--- config.mk ---
export PLATFORM = asap7
export DESIGN_NAME = if_stage
export DESIGN_NICKNAME = d
export VERILOG_FILES = /design/src/rtl/if_stage.sv
export SDC_FILE = /design/constraint.sdc
export NUM_CORES = 1
export LEC_CHECK = 0
export ABC_AREA = 1
export BUFFER_PORTS_ARGS = -buffer_cell BUFx4_ASAP7_75t_R
export CORE_ASPECT_RATIO = 0.6
export CORE_UTILIZATION = 46
export CORNER = WC
export DETAILED_ROUTE_END_ITERATION = 10
export PLACE_DENSITY = 0.74
export SYNTH_ARGS = -nofsm -noshare
export SYNTH_HDL_FRONTEND = slang
export SYNTH_SLANG_ARGS = --single-unit
--- constraint.sdc ---
# times in ps, capacitances in fF
create_clock -name clk -period 560 [get_ports clk]
set_clock_uncertainty 5 [all_clocks]
set_input_delay 112 -clock clk [delete_from_list [all_inputs] [get_ports clk]]
set_output_delay 112 -clock clk [all_outputs]
set_load 1 [all_outputs]
--- src/rtl/if_stage.sv ---
// Instruction-fetch stage: owns the PC, fetches from a variable-latency
// instruction memory and drives the IF/ID pipeline register, honouring
// decode-stage stalls (Freeze) and branch redirects (Branch_Taken).
//
// Memory handshake: Imem_Req/Imem_Addr form a request that completes on the
// first rising edge where Imem_Req and Imem_Ready are both high; Imem_Data is
// valid only in that cycle. Address is held stable while waiting, at most one
// request is outstanding, and Ready may already be high in the first Req cycle.
module if_stage #(
  parameter int unsigned           ADDR_W   = 32,
  parameter int unsigned           INSTR_W  = 32,
  parameter logic [ADDR_W-1:0]     RESET_PC = '0,
  parameter int unsigned           PC_STEP  = 4
) (
  input  logic               clk,
  input  logic               rst,
  input  logic               Freeze,
  input  logic               Branch_Taken,
  input  logic [ADDR_W-1:0]  Branch_Addr,
  output logic               Imem_Req,
  output logic [ADDR_W-1:0]  Imem_Addr,
  input  logic               Imem_Ready,
  input  logic [INSTR_W-1:0] Imem_Data,
  output logic [ADDR_W-1:0]  IF_ID_PC,
  output logic [INSTR_W-1:0] IF_ID_Instr,
  output logic               IF_ID_Valid,
  output logic [1:0]         dbg_state_o
);

  // FETCH: request in flight / issuing. BUFFERED: a word arrived during a
  // stall and is parked. KILL: a redirect arrived while a request was pending;
  // the stale response must drain before the target can be fetched.
  typedef enum logic [1:0] {
    S_FETCH    = 2'd0,
    S_BUFFERED = 2'd1,
    S_KILL     = 2'd2
  } state_t;

  state_t               state_q, state_d;
  logic [ADDR_W-1:0]    pc_q, pc_d;
  logic [ADDR_W-1:0]    target_q, target_d;
  logic [ADDR_W-1:0]    buf_pc_q, buf_pc_d;
  logic [INSTR_W-1:0]   buf_instr_q, buf_instr_d;
  logic [ADDR_W-1:0]    ifid_pc_q, ifid_pc_d;
  logic [INSTR_W-1:0]   ifid_instr_q, ifid_instr_d;
  logic                 ifid_valid_q, ifid_valid_d;

  logic [ADDR_W-1:0]    pc_next;

  assign pc_next     = pc_q + ADDR_W'(PC_STEP);
  assign Imem_Req    = !rst && (state_q != S_BUFFERED);
  assign Imem_Addr   = pc_q;
  assign IF_ID_PC    = ifid_pc_q;
  assign IF_ID_Instr = ifid_instr_q;
  assign IF_ID_Valid = ifid_valid_q;
  assign dbg_state_o = state_q;

  // Next-state, PC and IF/ID update logic; every path defaults to "hold".
  always_comb begin
    state_d      = state_q;
    pc_d         = pc_q;
    target_d     = target_q;
    buf_pc_d     = buf_pc_q;
    buf_instr_d  = buf_instr_q;
    ifid_pc_d    = ifid_pc_q;
    ifid_instr_d = ifid_instr_q;
    ifid_valid_d = ifid_valid_q;

    unique case (state_q)
      S_FETCH: begin
        if (Branch_Taken && !Freeze) begin
          ifid_pc_d    = '0;
          ifid_instr_d = '0;
          ifid_valid_d = 1'b0;
          if (Imem_Ready) begin
            // Response for the wrong path completes now: drop it and jump.
            pc_d = Branch_Addr;
          end else begin
            target_d = Branch_Addr;
            state_d  = S_KILL;
          end
        end else if (Imem_Ready && !Freeze) begin
          ifid_pc_d    = pc_q;
          ifid_instr_d = Imem_Data;
          ifid_valid_d = 1'b1;
          pc_d         = pc_next;
        end else if (Imem_Ready) begin
          // Decode is stalled: park the word so it is neither lost nor refetched.
          buf_pc_d    = pc_q;
          buf_instr_d = Imem_Data;
          pc_d        = pc_next;
          state_d     = S_BUFFERED;
        end else if (!Freeze) begin
          ifid_pc_d    = '0;
          ifid_instr_d = '0;
          ifid_valid_d = 1'b0;
        end
      end

      S_BUFFERED: begin
        if (Branch_Taken && !Freeze) begin
          ifid_pc_d    = '0;
          ifid_instr_d = '0;
          ifid_valid_d = 1'b0;
          pc_d         = Branch_Addr;
          buf_pc_d     = '0;
          buf_instr_d  = '0;
          state_d      = S_FETCH;
        end else if (!Freeze) begin
          ifid_pc_d    = buf_pc_q;
          ifid_instr_d = buf_instr_q;
          ifid_valid_d = 1'b1;
          state_d      = S_FETCH;
        end
      end

      S_KILL: begin
        // Redirect already captured; further Branch_Taken pulses are ignored.
        if (!Freeze) begin
          ifid_pc_d    = '0;
          ifid_instr_d = '0;
          ifid_valid_d = 1'b0;
        end
        if (Imem_Ready) begin
          pc_d    = target_q;
          state_d = S_FETCH;
        end
      end

      default: begin
        state_d = S_FETCH;
      end
    endcase
  end

  // State registers with synchronous active-high reset.
  always_ff @(posedge clk) begin
    if (rst) begin
      state_q      <= S_FETCH;
      pc_q         <= RESET_PC;
      target_q     <= '0;
      buf_pc_q     <= '0;
      buf_instr_q  <= '0;
      ifid_pc_q    <= '0;
      ifid_instr_q <= '0;
      ifid_valid_q <= 1'b0;
    end else begin
      state_q      <= state_d;
      pc_q         <= pc_d;
      target_q     <= target_d;
      buf_pc_q     <= buf_pc_d;
      buf_instr_q  <= buf_instr_d;
      ifid_pc_q    <= ifid_pc_d;
      ifid_instr_q <= ifid_instr_d;
      ifid_valid_q <= ifid_valid_d;
    end
  end

endmodule

Word-level counts from Yosys, hierarchy flattened
Cells that the tools add are included.
Word-level totals
  register bits: 195
  latch bits: 0
  memory bits (writable): 0
  bits in read-only memories: 0
  input bits: 69
  output and inout bits: 100
  word-level logic and storage cells: 83
  memories kept: 0
Operators by class
  add/subtract/negate cells: 1
  $mul: 0
  div/mod/pow operators: 0
  magnitude comparators: 0
  eq/ne operators: 15
  shifts and indexed selects: 0
  multiplexer cells: 45
  bitwise logic cells: 1
  reductions and logical operators: 13
Operator list (count)
  2-to-1 mux 32 bit: 25
  one-hot mux 32 bit (3 select lines): 3
  one-hot mux 32 bit (2 select lines): 2
  adder 32 x 3 -> 32 bit (second input constant): 1
  != test 3 bit (second input constant): 6
  AND reduction 5 bit: 3
  2-to-1 mux 2 bit: 7
  != test 2 bit (second input constant): 5
  2-to-1 mux 1 bit: 6
  one-hot mux 2 bit (3 select lines): 1
  AND reduction 3 bit: 2
  != test 4 bit (second input constant): 1
  logical AND 1 bit: 3
  one-hot mux 1 bit (3 select lines): 1
  nonzero test 3 bit: 1
  equality test 2 x 1 -> 1 bit (second input constant): 1
  equality test 2 bit (second input constant): 1
  logical NOT 1 bit: 2
  logical NOT 2 bit: 1
  != test 2 x 1 -> 1 bit (second input constant): 1
  nonzero test 2 bit: 1
  NOT 1 bit: 1

Depth between registers and ports, before layout
Gate-level depths: netlist (run 1).
  depth in word-level cells: 5
  mapped depth: 10
  gate-level depth less buffers: 9

Least setup slack after synthesis (run 1)
OpenSTA, ideal clock, no wires.
  kind: input to register
  start point: input port Freeze
  end point: register target_q[10]
  library setup time: 27.3 ps
  data arrival time: 379.7 ps
  data required time: 527.7 ps
  path slack: 148.0 ps
  stages: 9
  buffers on the path: 3
  cells stage by stage: INVx2 -> AND2x6 -> INVx2 -> OR3x2 -> BUFx12f -> BUFx12f -> NAND2x1 -> OA211x2 -> BUFx3
Between the ends
  longest elaborated chain between the ends: 3
Ends and longest elaborated chain
  start, declared: line 17  | input logic Freeze,
  logical NOT 1 bit
  logical AND 1 bit: line 71  | if (Branch_Taken && !Freeze) begin
  AND reduction 3 bit (no source line)
  end signal, assigned: line 150  | target_q <= target_d;
  end, declared: line 41  | logic [ADDR_W-1:0] target_q, target_d;
Every way passes these cells.
A chain may end at the register's enable or synchronous reset.

Final worst setup path (run 1)
  start point: register state_q[1] (netlist: dbg_state_o[1])
  end point: output port Imem_Req
Between the ends
  longest elaborated chain between the ends: 2
Ends and longest elaborated chain
  start, declared: line 39  | state_t state_q, state_d;
  start signal, assigned: line 148  | state_q <= state_d;
  != test 2 x 1 -> 1 bit: line 51  | assign Imem_Req = !rst && (state_q != S_BUFFERED);
  logical AND 1 bit: line 51
  end, declared: line 20  | output logic Imem_Req,
Every way passes these cells.

==> impl_metrics.yaml, run 1 <==
outcome:
  outcome: "finished, final reports clean"
detailed_routing:
  drt-vias-per-instance: 7.66
  routed_wl_per_cell_microns: 2.44
  drt_drc: 0
  dr.first_iter.drc_count: 256
  detail_route.first_pass.iterations: 4
  num_vias: 11800
  totalWireLength_microns: 3750
  ant_nets: 0
job:
  max_cap_violations: 0
min_path:
  min-delay-path-class: "in2reg"
timing:
  grt_setup_unrepaired: "false"
  fin_crit_sh_pct: 96.6
  summed_negative_setup_slack_over_all_endpoints_ps: 0
  least_margin_pin_slew_ps: 286
  final_hold_viol_count: 0
  setup_ws_ps: 18.8
  maxSlewViolCount: 0
  finalHoldWorstSlack_ps: 40.9
  setup-violations-final: 0
  maxSlewHeadroom_pct: 10.6
  fmax_mhz: 1850
  final.min_clock_period_ps: 541
final_layout:
  layout.filler_cells: 1763
  num-nets-final: 1490
  layout.cells.most_common: "DFFHQNx1"
  num_antenna_cells: 0
  mostFrequentLayoutCells: "195 x DFFHQNx1, 192 x INVx1, 168 x BUFx4"
  syn_to_final_growth_pct: 11.6
  final_core_util_pct: 52.4
  drive_gt1_share_pct: 32.5
clock_tree:
  clock_tree.buffer_depth: 2
  cts_made_buffers: 17
  insertion_delay_to_the_later_sink_of_the_worst_skew_pair_ps: 116
  clock_edge_transition_at_the_registers_on_the_reported_setup_and_hold_paths_ps: 21
  tritoncts: "built"
  cts.hold.buffers_added: 0
  cts.htree.levels: 4
  cts_num_sinks: 195
  postCtsSetupBuffers: 0
  clk_tree_root_cell: "BUFx8"
  cts_resized: 0
die:
  design.die.area_sq_um: 436
  core_area_sq_um: 347
  boundaryPins: 169
  fp-row-count: 53
  width_of_the_die_microns: 26.3
  fp.dieH_microns: 16.6
  initial_utilization_pct: 46.9
global_routing:
  grt_pass1_wl_microns: 5800
  grt_start_max_net_pins: 66
  grt_util_all_layers_pct: 10.4
  grt_overflow_total: 0
  first_global_vias: 10600
critical_path:
  worstPathArrival_ps: 424
  critical_path_capture_point_type: "output pin"
  critPathRequiredTime_ps: 443
  worstSetupPathType: "reg2out"
  setup.worst_path.start_class: "register"
  worst-path-max-fanout: 9
synth:
  postSynthCellCount: 1345
  postSynthRegisterBits: 195
  synthArstFlopShare_pct: 0
  synth_sequential_area_ratio_pct: 34.9
  post_synth_instance_area_sq_um: 163
  synth_cell_type_count: 34
  syn_area_per_cell_sq_um: 0.121
  top_ff_cell_synth: "DFFHQNx1"
  yosys_warnings: 1
  postSynthNetCount: 1414
placement:
  detailed_place_hpwl_microns: 2660
  place_congestion: 0.596
  port_buffers: 168
  place_worst_setup_slack_ps: 57.5
power_and_ir_drop:
  worst_ir_drop_vdd_uv: 2100
  power.density_nw_per_um2: 4780
  power.static_leakage_nw: 2490
[Yosys cell counts, types with 17 or more instances]
cell type / instances / area share, %
OA211x2: 33 / 2.4
AO22x1: 56 / 4.5
AO32x1: 49 / 3.5
NOR2x1: 66 / 3.5
DFFHQNx1: 195 / 35
AOI221x1: 29 / 3.6
AOI21x1: 70 / 5.0
INVx1: 194 / 5.2
AND2x2: 152 / 8.2
AO21x1: 100 / 5.4
BUFx2: 78 / 3.5
OA21x2: 17 / 1.1
BUFx3: 47 / 2.5
OAI21x1: 38 / 2.7
NAND2x1: 149 / 8.0
[path summary, 6_finish.rpt]
check	from	endpoint	slack, ps	cells after the start
worst max-delay path	dbg_state_o[1]$_SDFFE_PP0P_	Imem_Req	19	4
worst min-delay path	Imem_Data[5]	buf_instr_q[5]$_SDFFE_PP0P_	41	2
worst max register to register	dbg_state_o[1]$_SDFFE_PP0P_	buf_pc_q[7]$_SDFFE_PP0P_	35	7
worst min register to register	buf_instr_q[7]$_SDFFE_PP0P_	buf_instr_q[7]$_SDFFE_PP0P_	95	2
[where the power goes]
group / internal, mW / switching, mW
combinational: 0.0699 / 0.0814
clock: 0.217 / 0.136
sequential: 0.349 / 0.0129
total: 0.636 / 0.230
[routing by layer]
layer | share of wire [%] | track usage, % | vias to the layer above | routed length (microns)
M2 | 42 | 26.2 | 6350 | 1570
M6 | 0 | 0 | 0 | 0
M3 | 44 | 18.6 | 785 | 1650
M4 | 11 | 3.73 | 145 | 418
M7 | 0 | 0 | - | 0
M1 | - | - | 4517 | -
M5 | 3.1 | 2.51 | 0 | 115
[sequential cells by signal, summed over array words and instances, names as in the netlist]
register     count
buf_pc_q        32
IF_ID_Valid      1
target_q        32
buf_instr_q     32
dbg_state_o      2
Imem_Addr       32
IF_ID_Instr     32
IF_ID_PC        32
[layout make-up]
cell class / count / area, sq um / share of cell area [%]
inverter: 202 / 9.08 / 5.00
multi-input combinational: 808 / 84.7 / 46.6
clock buffer: 25 / 7.10 / 3.91
clock inverter: 7 / 0.642 / 0.353
timing repair buffer: 197 / 20.3 / 11.1
sequential: 195 / 56.9 / 31.3
tap: 106 / 3.09 / 1.70
[critical path, cell delays in order, from the launching register on]
cell and delay [ps]:
DFFHQNx1 142, INVx6 35, NOR2x2 42, NOR2x1 39, BUFx4 51
[per-stage QoR]
stage | cells | cell area (sq um) | power, mW
2_1_floorplan | 1345 | 163 | 0.491
3_3_place_gp | 1508 | 174 | 0.524
3_5_place_dp | 1508 | 174 | 0.525
4_1_cts | 1540 | 182 | 0.871
5_1_grt | 1540 | 182 | 0.890
6_report | 1540 | 182 | 0.869
[cells by family (layout without fill, tap and decap cells)]
kind of cell	Yosys count	after routing	synth area share [%]
flip-flops	195	195	34.9
AND/OR/NAND/NOR	403	403	22.5
XOR/XNOR	13	13	1.29
AO/OA/AOI/OAI	392	392	28.2
buffers and inverters	342	431	13.1
Power figures use the tool's default switching activity.
==> run 2: changes to the inputs <==
--- a/config.mk
+++ b/config.mk
@@ -12,6 +12,7 @@
 export CORNER = WC
 export DETAILED_ROUTE_END_ITERATION = 10
 export PLACE_DENSITY = 0.74
+export REMOVE_ABC_BUFFERS = 1
 export SYNTH_ARGS = -nofsm -noshare
 export SYNTH_HDL_FRONTEND = slang
 export SYNTH_SLANG_ARGS = --single-unit
==> run 2 against run 1 <==
  * Combinational power about the same
  * Cell count about the same
  * Largest power group unchanged
  * Critical path depth increased by 4
  * Worst setup slack improved by 35 ps
  * Clock-buffer cell count decreased by 4
  * Critical endpoint is now IF_ID_PC[15]$_SDFFE_PP0P_
  * Global-route usage decreased by 0.40 points
==> impl_metrics.yaml, run 2 (same netlist as run 1, synthesis figures left out) <==
timing:
  setup-violations-final: 0
  least_margin_pin_slew_ps: 250
  fin_crit_sh_pct: 90.4
  maxSlewHeadroom_pct: 21.8
  final_hold_viol_count: 0
  final.min_clock_period_ps: 506
  maxSlewViolCount: 0
  grt_setup_unrepaired: "false"
  fmax_mhz: 1980
  finalHoldWorstSlack_ps: 39.1
final_layout:
  mostFrequentLayoutCells: "195 x DFFHQNx1, 192 x INVx1, 168 x BUFx4"
  num_antenna_cells: 0
  multi_input_area_sq_um: 84.7
  final_core_util_pct: 52.4
  num-nets-final: 1492
  drive_gt1_share_pct: 32.5
  final_design_area_no_fill_sq_um: 182
  regArea_sq_um: 56.9
  instances_no_fill: 1541
  layout.filler_cells: 1786
  syn_to_final_growth_pct: 11.6
  layout.cells.most_common: "DFFHQNx1"
die:
  width_of_the_die_microns: 26.3
  fp.dieH_microns: 16.6
  initial_utilization_pct: 46.9
  fp-row-count: 53
  boundaryPins: 169
  core_area_sq_um: 347
  design.die.area_sq_um: 436
critical_path:
  critical_path_capture_point_type: "register"
  worstSetupPathType: "reg2reg"
  setup.worst_path.start_class: "register"
  r2r.worst_path.cells: 8
  critPathRequiredTime_ps: 637
  worstPathArrival_ps: 584
  worst-path-max-fanout: 38
clock_tree:
  insertion_delay_to_the_later_sink_of_the_worst_skew_pair_ps: 116
  clk_tree_root_cell: "BUFx8"
  cts_made_buffers: 17
  cts.htree.levels: 4
  cts_resized: 0
  cts_num_sinks: 195
  tritoncts: "built"
  clock_edge_transition_at_the_registers_on_the_reported_setup_and_hold_paths_ps: 24
  clock_tree.buffer_depth: 2
  postCtsSetupBuffers: 0
  cts.hold.buffers_added: 0
detailed_routing:
  route.layer.m2.wl_microns: 1570
  totalWireLength_microns: 3640
  dr.first_iter.drc_count: 288
  num_vias: 11800
  detailroute.wirelength.m3_microns: 1540
  drt-vias-per-instance: 7.67
  ant_nets: 0
  routed_wl_per_cell_microns: 2.36
  detail_route.first_pass.iterations: 4
  route.m4.wl_microns: 410
  drt_drc: 0
outcome:
  outcome: "finished, final reports clean"
power_and_ir_drop:
  power.density_nw_per_um2: 4670
  power.static_leakage_nw: 2470
  worst_ir_drop_vdd_uv: 2060
placement:
  place_congestion: 0.594
  port_buffers: 168
  detailed_place_hpwl_microns: 2580
  placed_cell_area_sq_um: 174
  numPlacedInstances: 1510
global_routing:
  grt_overflow_total: 0
  grt_util_all_layers_pct: 10.0
  first_global_vias: 10400
  grt_pass1_wl_microns: 5620
  grt_start_max_net_pins: 66
job:
  max_cap_violations: 0
min_path:
  min-delay-path-class: "in2reg"
  hold-path-cell-count: 2
run 2: layer usage:
layer | GRT usage, % | up-vias | part of all wire (%)
M1 | - | 4520 | -
M2 | 26.5 | 6379 | 43
M3 | 17.1 | 786 | 42
M4 | 3.11 | 131 | 11
M5 | 2.53 | 0 | 3.1
M6 | 0 | 0 | 0
M7 | 0 | - | 0
run 2: cell type report:
class,count,area share (%)
clock inverter,10,0.955
multi-input combinational,808,46.6
inverter,202,5.00
tap,106,1.70
sequential,195,31.3
clock buffer,21,3.35
timing repair buffer,199,11.1
run 2: worst max-delay path, stage by stage, from the launching register on:
cell      delay, ps
DFFHQNx1        123
NAND2x1          48
INVx1            26
AND3x2           33
INVx2            15
AND2x4           72
BUFx5            87
NAND2x1          25
AOI21x1          19
run 2: final timing paths:
path                                                   from                           end  slack [ps]
worst max-delay path            dbg_state_o[1]$_SDFFE_PP0P_     IF_ID_PC[15]$_SDFFE_PP0P_          54
worst min-delay path                                    rst  IF_ID_Instr[23]$_SDFFE_PP0P_          39
worst max register to register  dbg_state_o[1]$_SDFFE_PP0P_     IF_ID_PC[15]$_SDFFE_PP0P_          54
worst min register to register  buf_instr_q[7]$_SDFFE_PP0P_   buf_instr_q[7]$_SDFFE_PP0P_          94
run 2: power breakdown:
group	internal, mW	total [mW]	switching, mW
registers	0.349	0.362	0.0128
logic	0.0697	0.153	0.0819
clock network	0.192	0.334	0.141
total	0.611	0.849	0.236
run 2: metrics by stage:
step / TNS [ps] / worst slack, ps / power (mW)
2_1_floorplan: -9912 / -133 / 0.473
3_3_place_gp: 0 / 69.7 / 0.524
3_5_place_dp: 0 / 65.5 / 0.526
4_1_cts: 0 / 53.1 / 0.853
5_1_grt: 0 / 38.0 / 0.871
6_report: 0 / 53.9 / 0.849
==> run 3: changes to the inputs <==
--- a/config.mk
+++ b/config.mk
@@ -5,8 +5,9 @@
 export SDC_FILE = /design/constraint.sdc
 export NUM_CORES = 1
 export LEC_CHECK = 0
-export ABC_AREA = 1
+export ABC_AREA = 0
 export BUFFER_PORTS_ARGS = -buffer_cell BUFx4_ASAP7_75t_R
+export CAP_MARGIN = 10
 export CORE_ASPECT_RATIO = 0.6
 export CORE_UTILIZATION = 46
 export CORNER = WC
==> run 3 against run 2 <==
  * Cell area shrank 6.5%
  * Combinational power fell by 9.8%
  * Wire length decreased by 2.9%
  * Non-clock buffer count rose by 27
  * Global-route usage rose by 0.48 points
  * Synthesized area shrank 7.8%
  * Cell count is 13% lower
  * Sequential share of layout area up 2.2 points
  * Largest power group unchanged
  * Highest routed layer unchanged
==> impl_metrics.yaml, run 3 <==
synth:
  synthArstFlopShare_pct: 0
  postSynthRegisterBits: 195
  yosys.cell_count.top_type: "DFFHQNx1"
  syn_area_per_cell_sq_um: 0.130
  synth_largest_type_area_fraction_pct: 37.9
  synth.top_cells.by_count: "195 x DFFHQNx1, 162 x INVx1, 142 x BUFx2"
  synth_cell_type_count: 39
  yosys_warnings: 1
  synth_sequential_area_ratio_pct: 37.9
  postSynthCellCount: 1155
  synth_top_area_cell: "DFFHQNx1"
  post_synth_instance_area_sq_um: 150
  ys_top_cells_by_area: "DFFHQNx1 38%, OAI22x1 11%, AND2x2 7.3%"
  top_ff_cell_synth: "DFFHQNx1"
clock_tree:
  cts_made_buffers: 17
  cts.hold.buffers_added: 0
  cts_num_sinks: 195
  clk_tree_root_cell: "BUFx8"
  cts_resized: 2
  clock_tree.buffer_depth: 2
  clock_edge_transition_at_the_registers_on_the_reported_setup_and_hold_paths_ps: 20
  cts.htree.levels: 4
  tritoncts: "built"
  postCtsSetupBuffers: 0
  insertion_delay_to_the_later_sink_of_the_worst_skew_pair_ps: 118
global_routing:
  grt_start_max_net_pins: 65
  grt_util_all_layers_pct: 10.5
  grt_pass1_wl_microns: 5400
  first_global_vias: 9982
  grt_overflow_total: 0
die:
  initial_utilization_pct: 46.9
  fp.dieH_microns: 16.0
  core_area_sq_um: 320
  design.die.area_sq_um: 405
  fp-row-count: 51
  boundaryPins: 169
  width_of_the_die_microns: 25.3
critical_path:
  critical_path_capture_point_type: "output pin"
  regToRegStartpoint: "dbg_state_o[1]$_SDFFE_PP0P_"
  slowest_stage: "DFFHQNx1"
  worst-path-max-fanout: 15
  worstSetupPathType: "reg2out"
  critPathRequiredTime_ps: 443
  setup.worst_path.start_class: "register"
  worst-path-buf-inv: 2
  worstPathArrival_ps: 427
  crit_start: "dbg_state_o[1]$_SDFFE_PP0P_"
  critical-path-top-delay-family: "buffers and inverters"
  cp_slowest_stage_delay_ps: 106
  cell_by_cell_listing_of_the_critical_path: "BUFx2 > AND2x4 > NOR2x1 > BUFx4"
detailed_routing:
  dr.first_iter.drc_count: 236
  route.m4.wl_microns: 406
  routed_wl_per_cell_microns: 2.62
  drt-vias-per-instance: 8.03
  ant_nets: 0
  detail_route.first_pass.iterations: 4
  detailroute.wirelength.m3_microns: 1530
  totalWireLength_microns: 3530
  drt_drc: 0
  route.layer.m2.wl_microns: 1470
  num_vias: 10800
power_and_ir_drop:
  worst_ir_drop_vdd_uv: 2630
  power_uw: 825
  power.density_nw_per_um2: 4860
  power.static_leakage_nw: 2420
final_layout:
  layout.cells.most_common: "DFFHQNx1"
  drive_gt1_share_pct: 43.9
  num-nets-final: 1307
  instances_no_fill: 1348
  num_antenna_cells: 0
  syn_to_final_growth_pct: 13.1
  final_design_area_no_fill_sq_um: 170
  mostFrequentLayoutCells: "194 x DFFHQNx1, 168 x BUFx4, 161 x INVx1"
min_path:
  min-delay-path-class: "in2reg"
  hold_path_startpoint: "Freeze"
placement:
  port_buffers: 168
  detailed_place_hpwl_microns: 2450
  place_congestion: 0.578
  placed_cell_area_sq_um: 163
  numPlacedInstances: 1321
timing:
  final_hold_viol_count: 0
  fin_crit_sh_pct: 97.2
  maxSlewViolCount: 0
  setup-violations-final: 0
  grt_setup_unrepaired: "false"
  fmax_mhz: 1840
  final.min_clock_period_ps: 544
  least_margin_pin_slew_ps: 220
  maxSlewHeadroom_pct: 31.2
job:
  max_cap_violations: 0
outcome:
  outcome: "finished, final reports clean"
==> run 3: changes by cell type in the layout (fill, tap and decap cells not counted), sizes merged, moves of 26 or more <==
cell   change
OAI21     -31
OR4       +26
OA22      +53
OR3       +26
NOR2      -63
AO22      -47
AO21      -89
BUF       +31
INV       -43
NAND2    -109
AOI21     -69
OAI22    +118
AND2      -30
AO32      -34
==> run 3: layer usage <==
layer,part of all wire (%),track usage (%)
M3,43,18.4
M4,11,4.08
M5,3.5,2.58
M6,0,0
M2,42,26.5
M7,0,0
==> run 3: final cells by class <==
class                   count  area, sq um
clock inverters             2        0.146
well taps                 102         2.97
multi-input cells         634         73.9
inverters                 164         7.25
flip-flops and latches    195         56.9
fillers                  1632          151
repair buffers            226         21.9
clock buffers              25         6.88
==> run 3: through the flow <==
stage | setup TNS (ps) | hold slack (ps) | util [%] | worst slack, ps
after floorplan | -41905 | 90.9 | - | -301
after global placement | 0 | 91.8 | 50.8 | 39.4
after detailed placement | 0 | 92.9 | 50.8 | 27.6
after CTS | 0 | 39.3 | 53.0 | 19.3
after global routing | 0 | 36.7 | 53.0 | 3.78
final | 0 | 40.2 | 53.0 | 15.6
==> run 3: kinds of logic after synthesis <==
logic type	after synthesis	synth area share [%]
AO/OA/AOI/OAI	346	31.1
buffers and inverters	326	13.0
AND/OR/NAND/NOR	276	16.7
flip-flops	195	37.9
XOR/XNOR	11	1.21
adder cells (fa/ha/maj)	1	0.0874
==> run 3: worst paths after layout <==
kind / end / slack (ps) / depth (start not counted)
setup / recovery: Imem_Req / 16 / 4
hold / removal: dbg_state_o[0]$_SDFFE_PP0P_ / 40 / 2
setup reg to reg: Imem_Addr[30]$_SDFFE_PP0P_ / 55 / 5
hold reg to reg: buf_instr_q[2]$_SDFFE_PP0P_ / 93 / 2
==> run 3: power by group <==
group / total, mW / leakage (nW) / internal (mW) / switching [mW]
clock network: 0.328 / 150 / 0.205 / 0.123
registers: 0.359 / 510 / 0.346 / 0.0116
logic: 0.138 / 1760 / 0.0659 / 0.0702
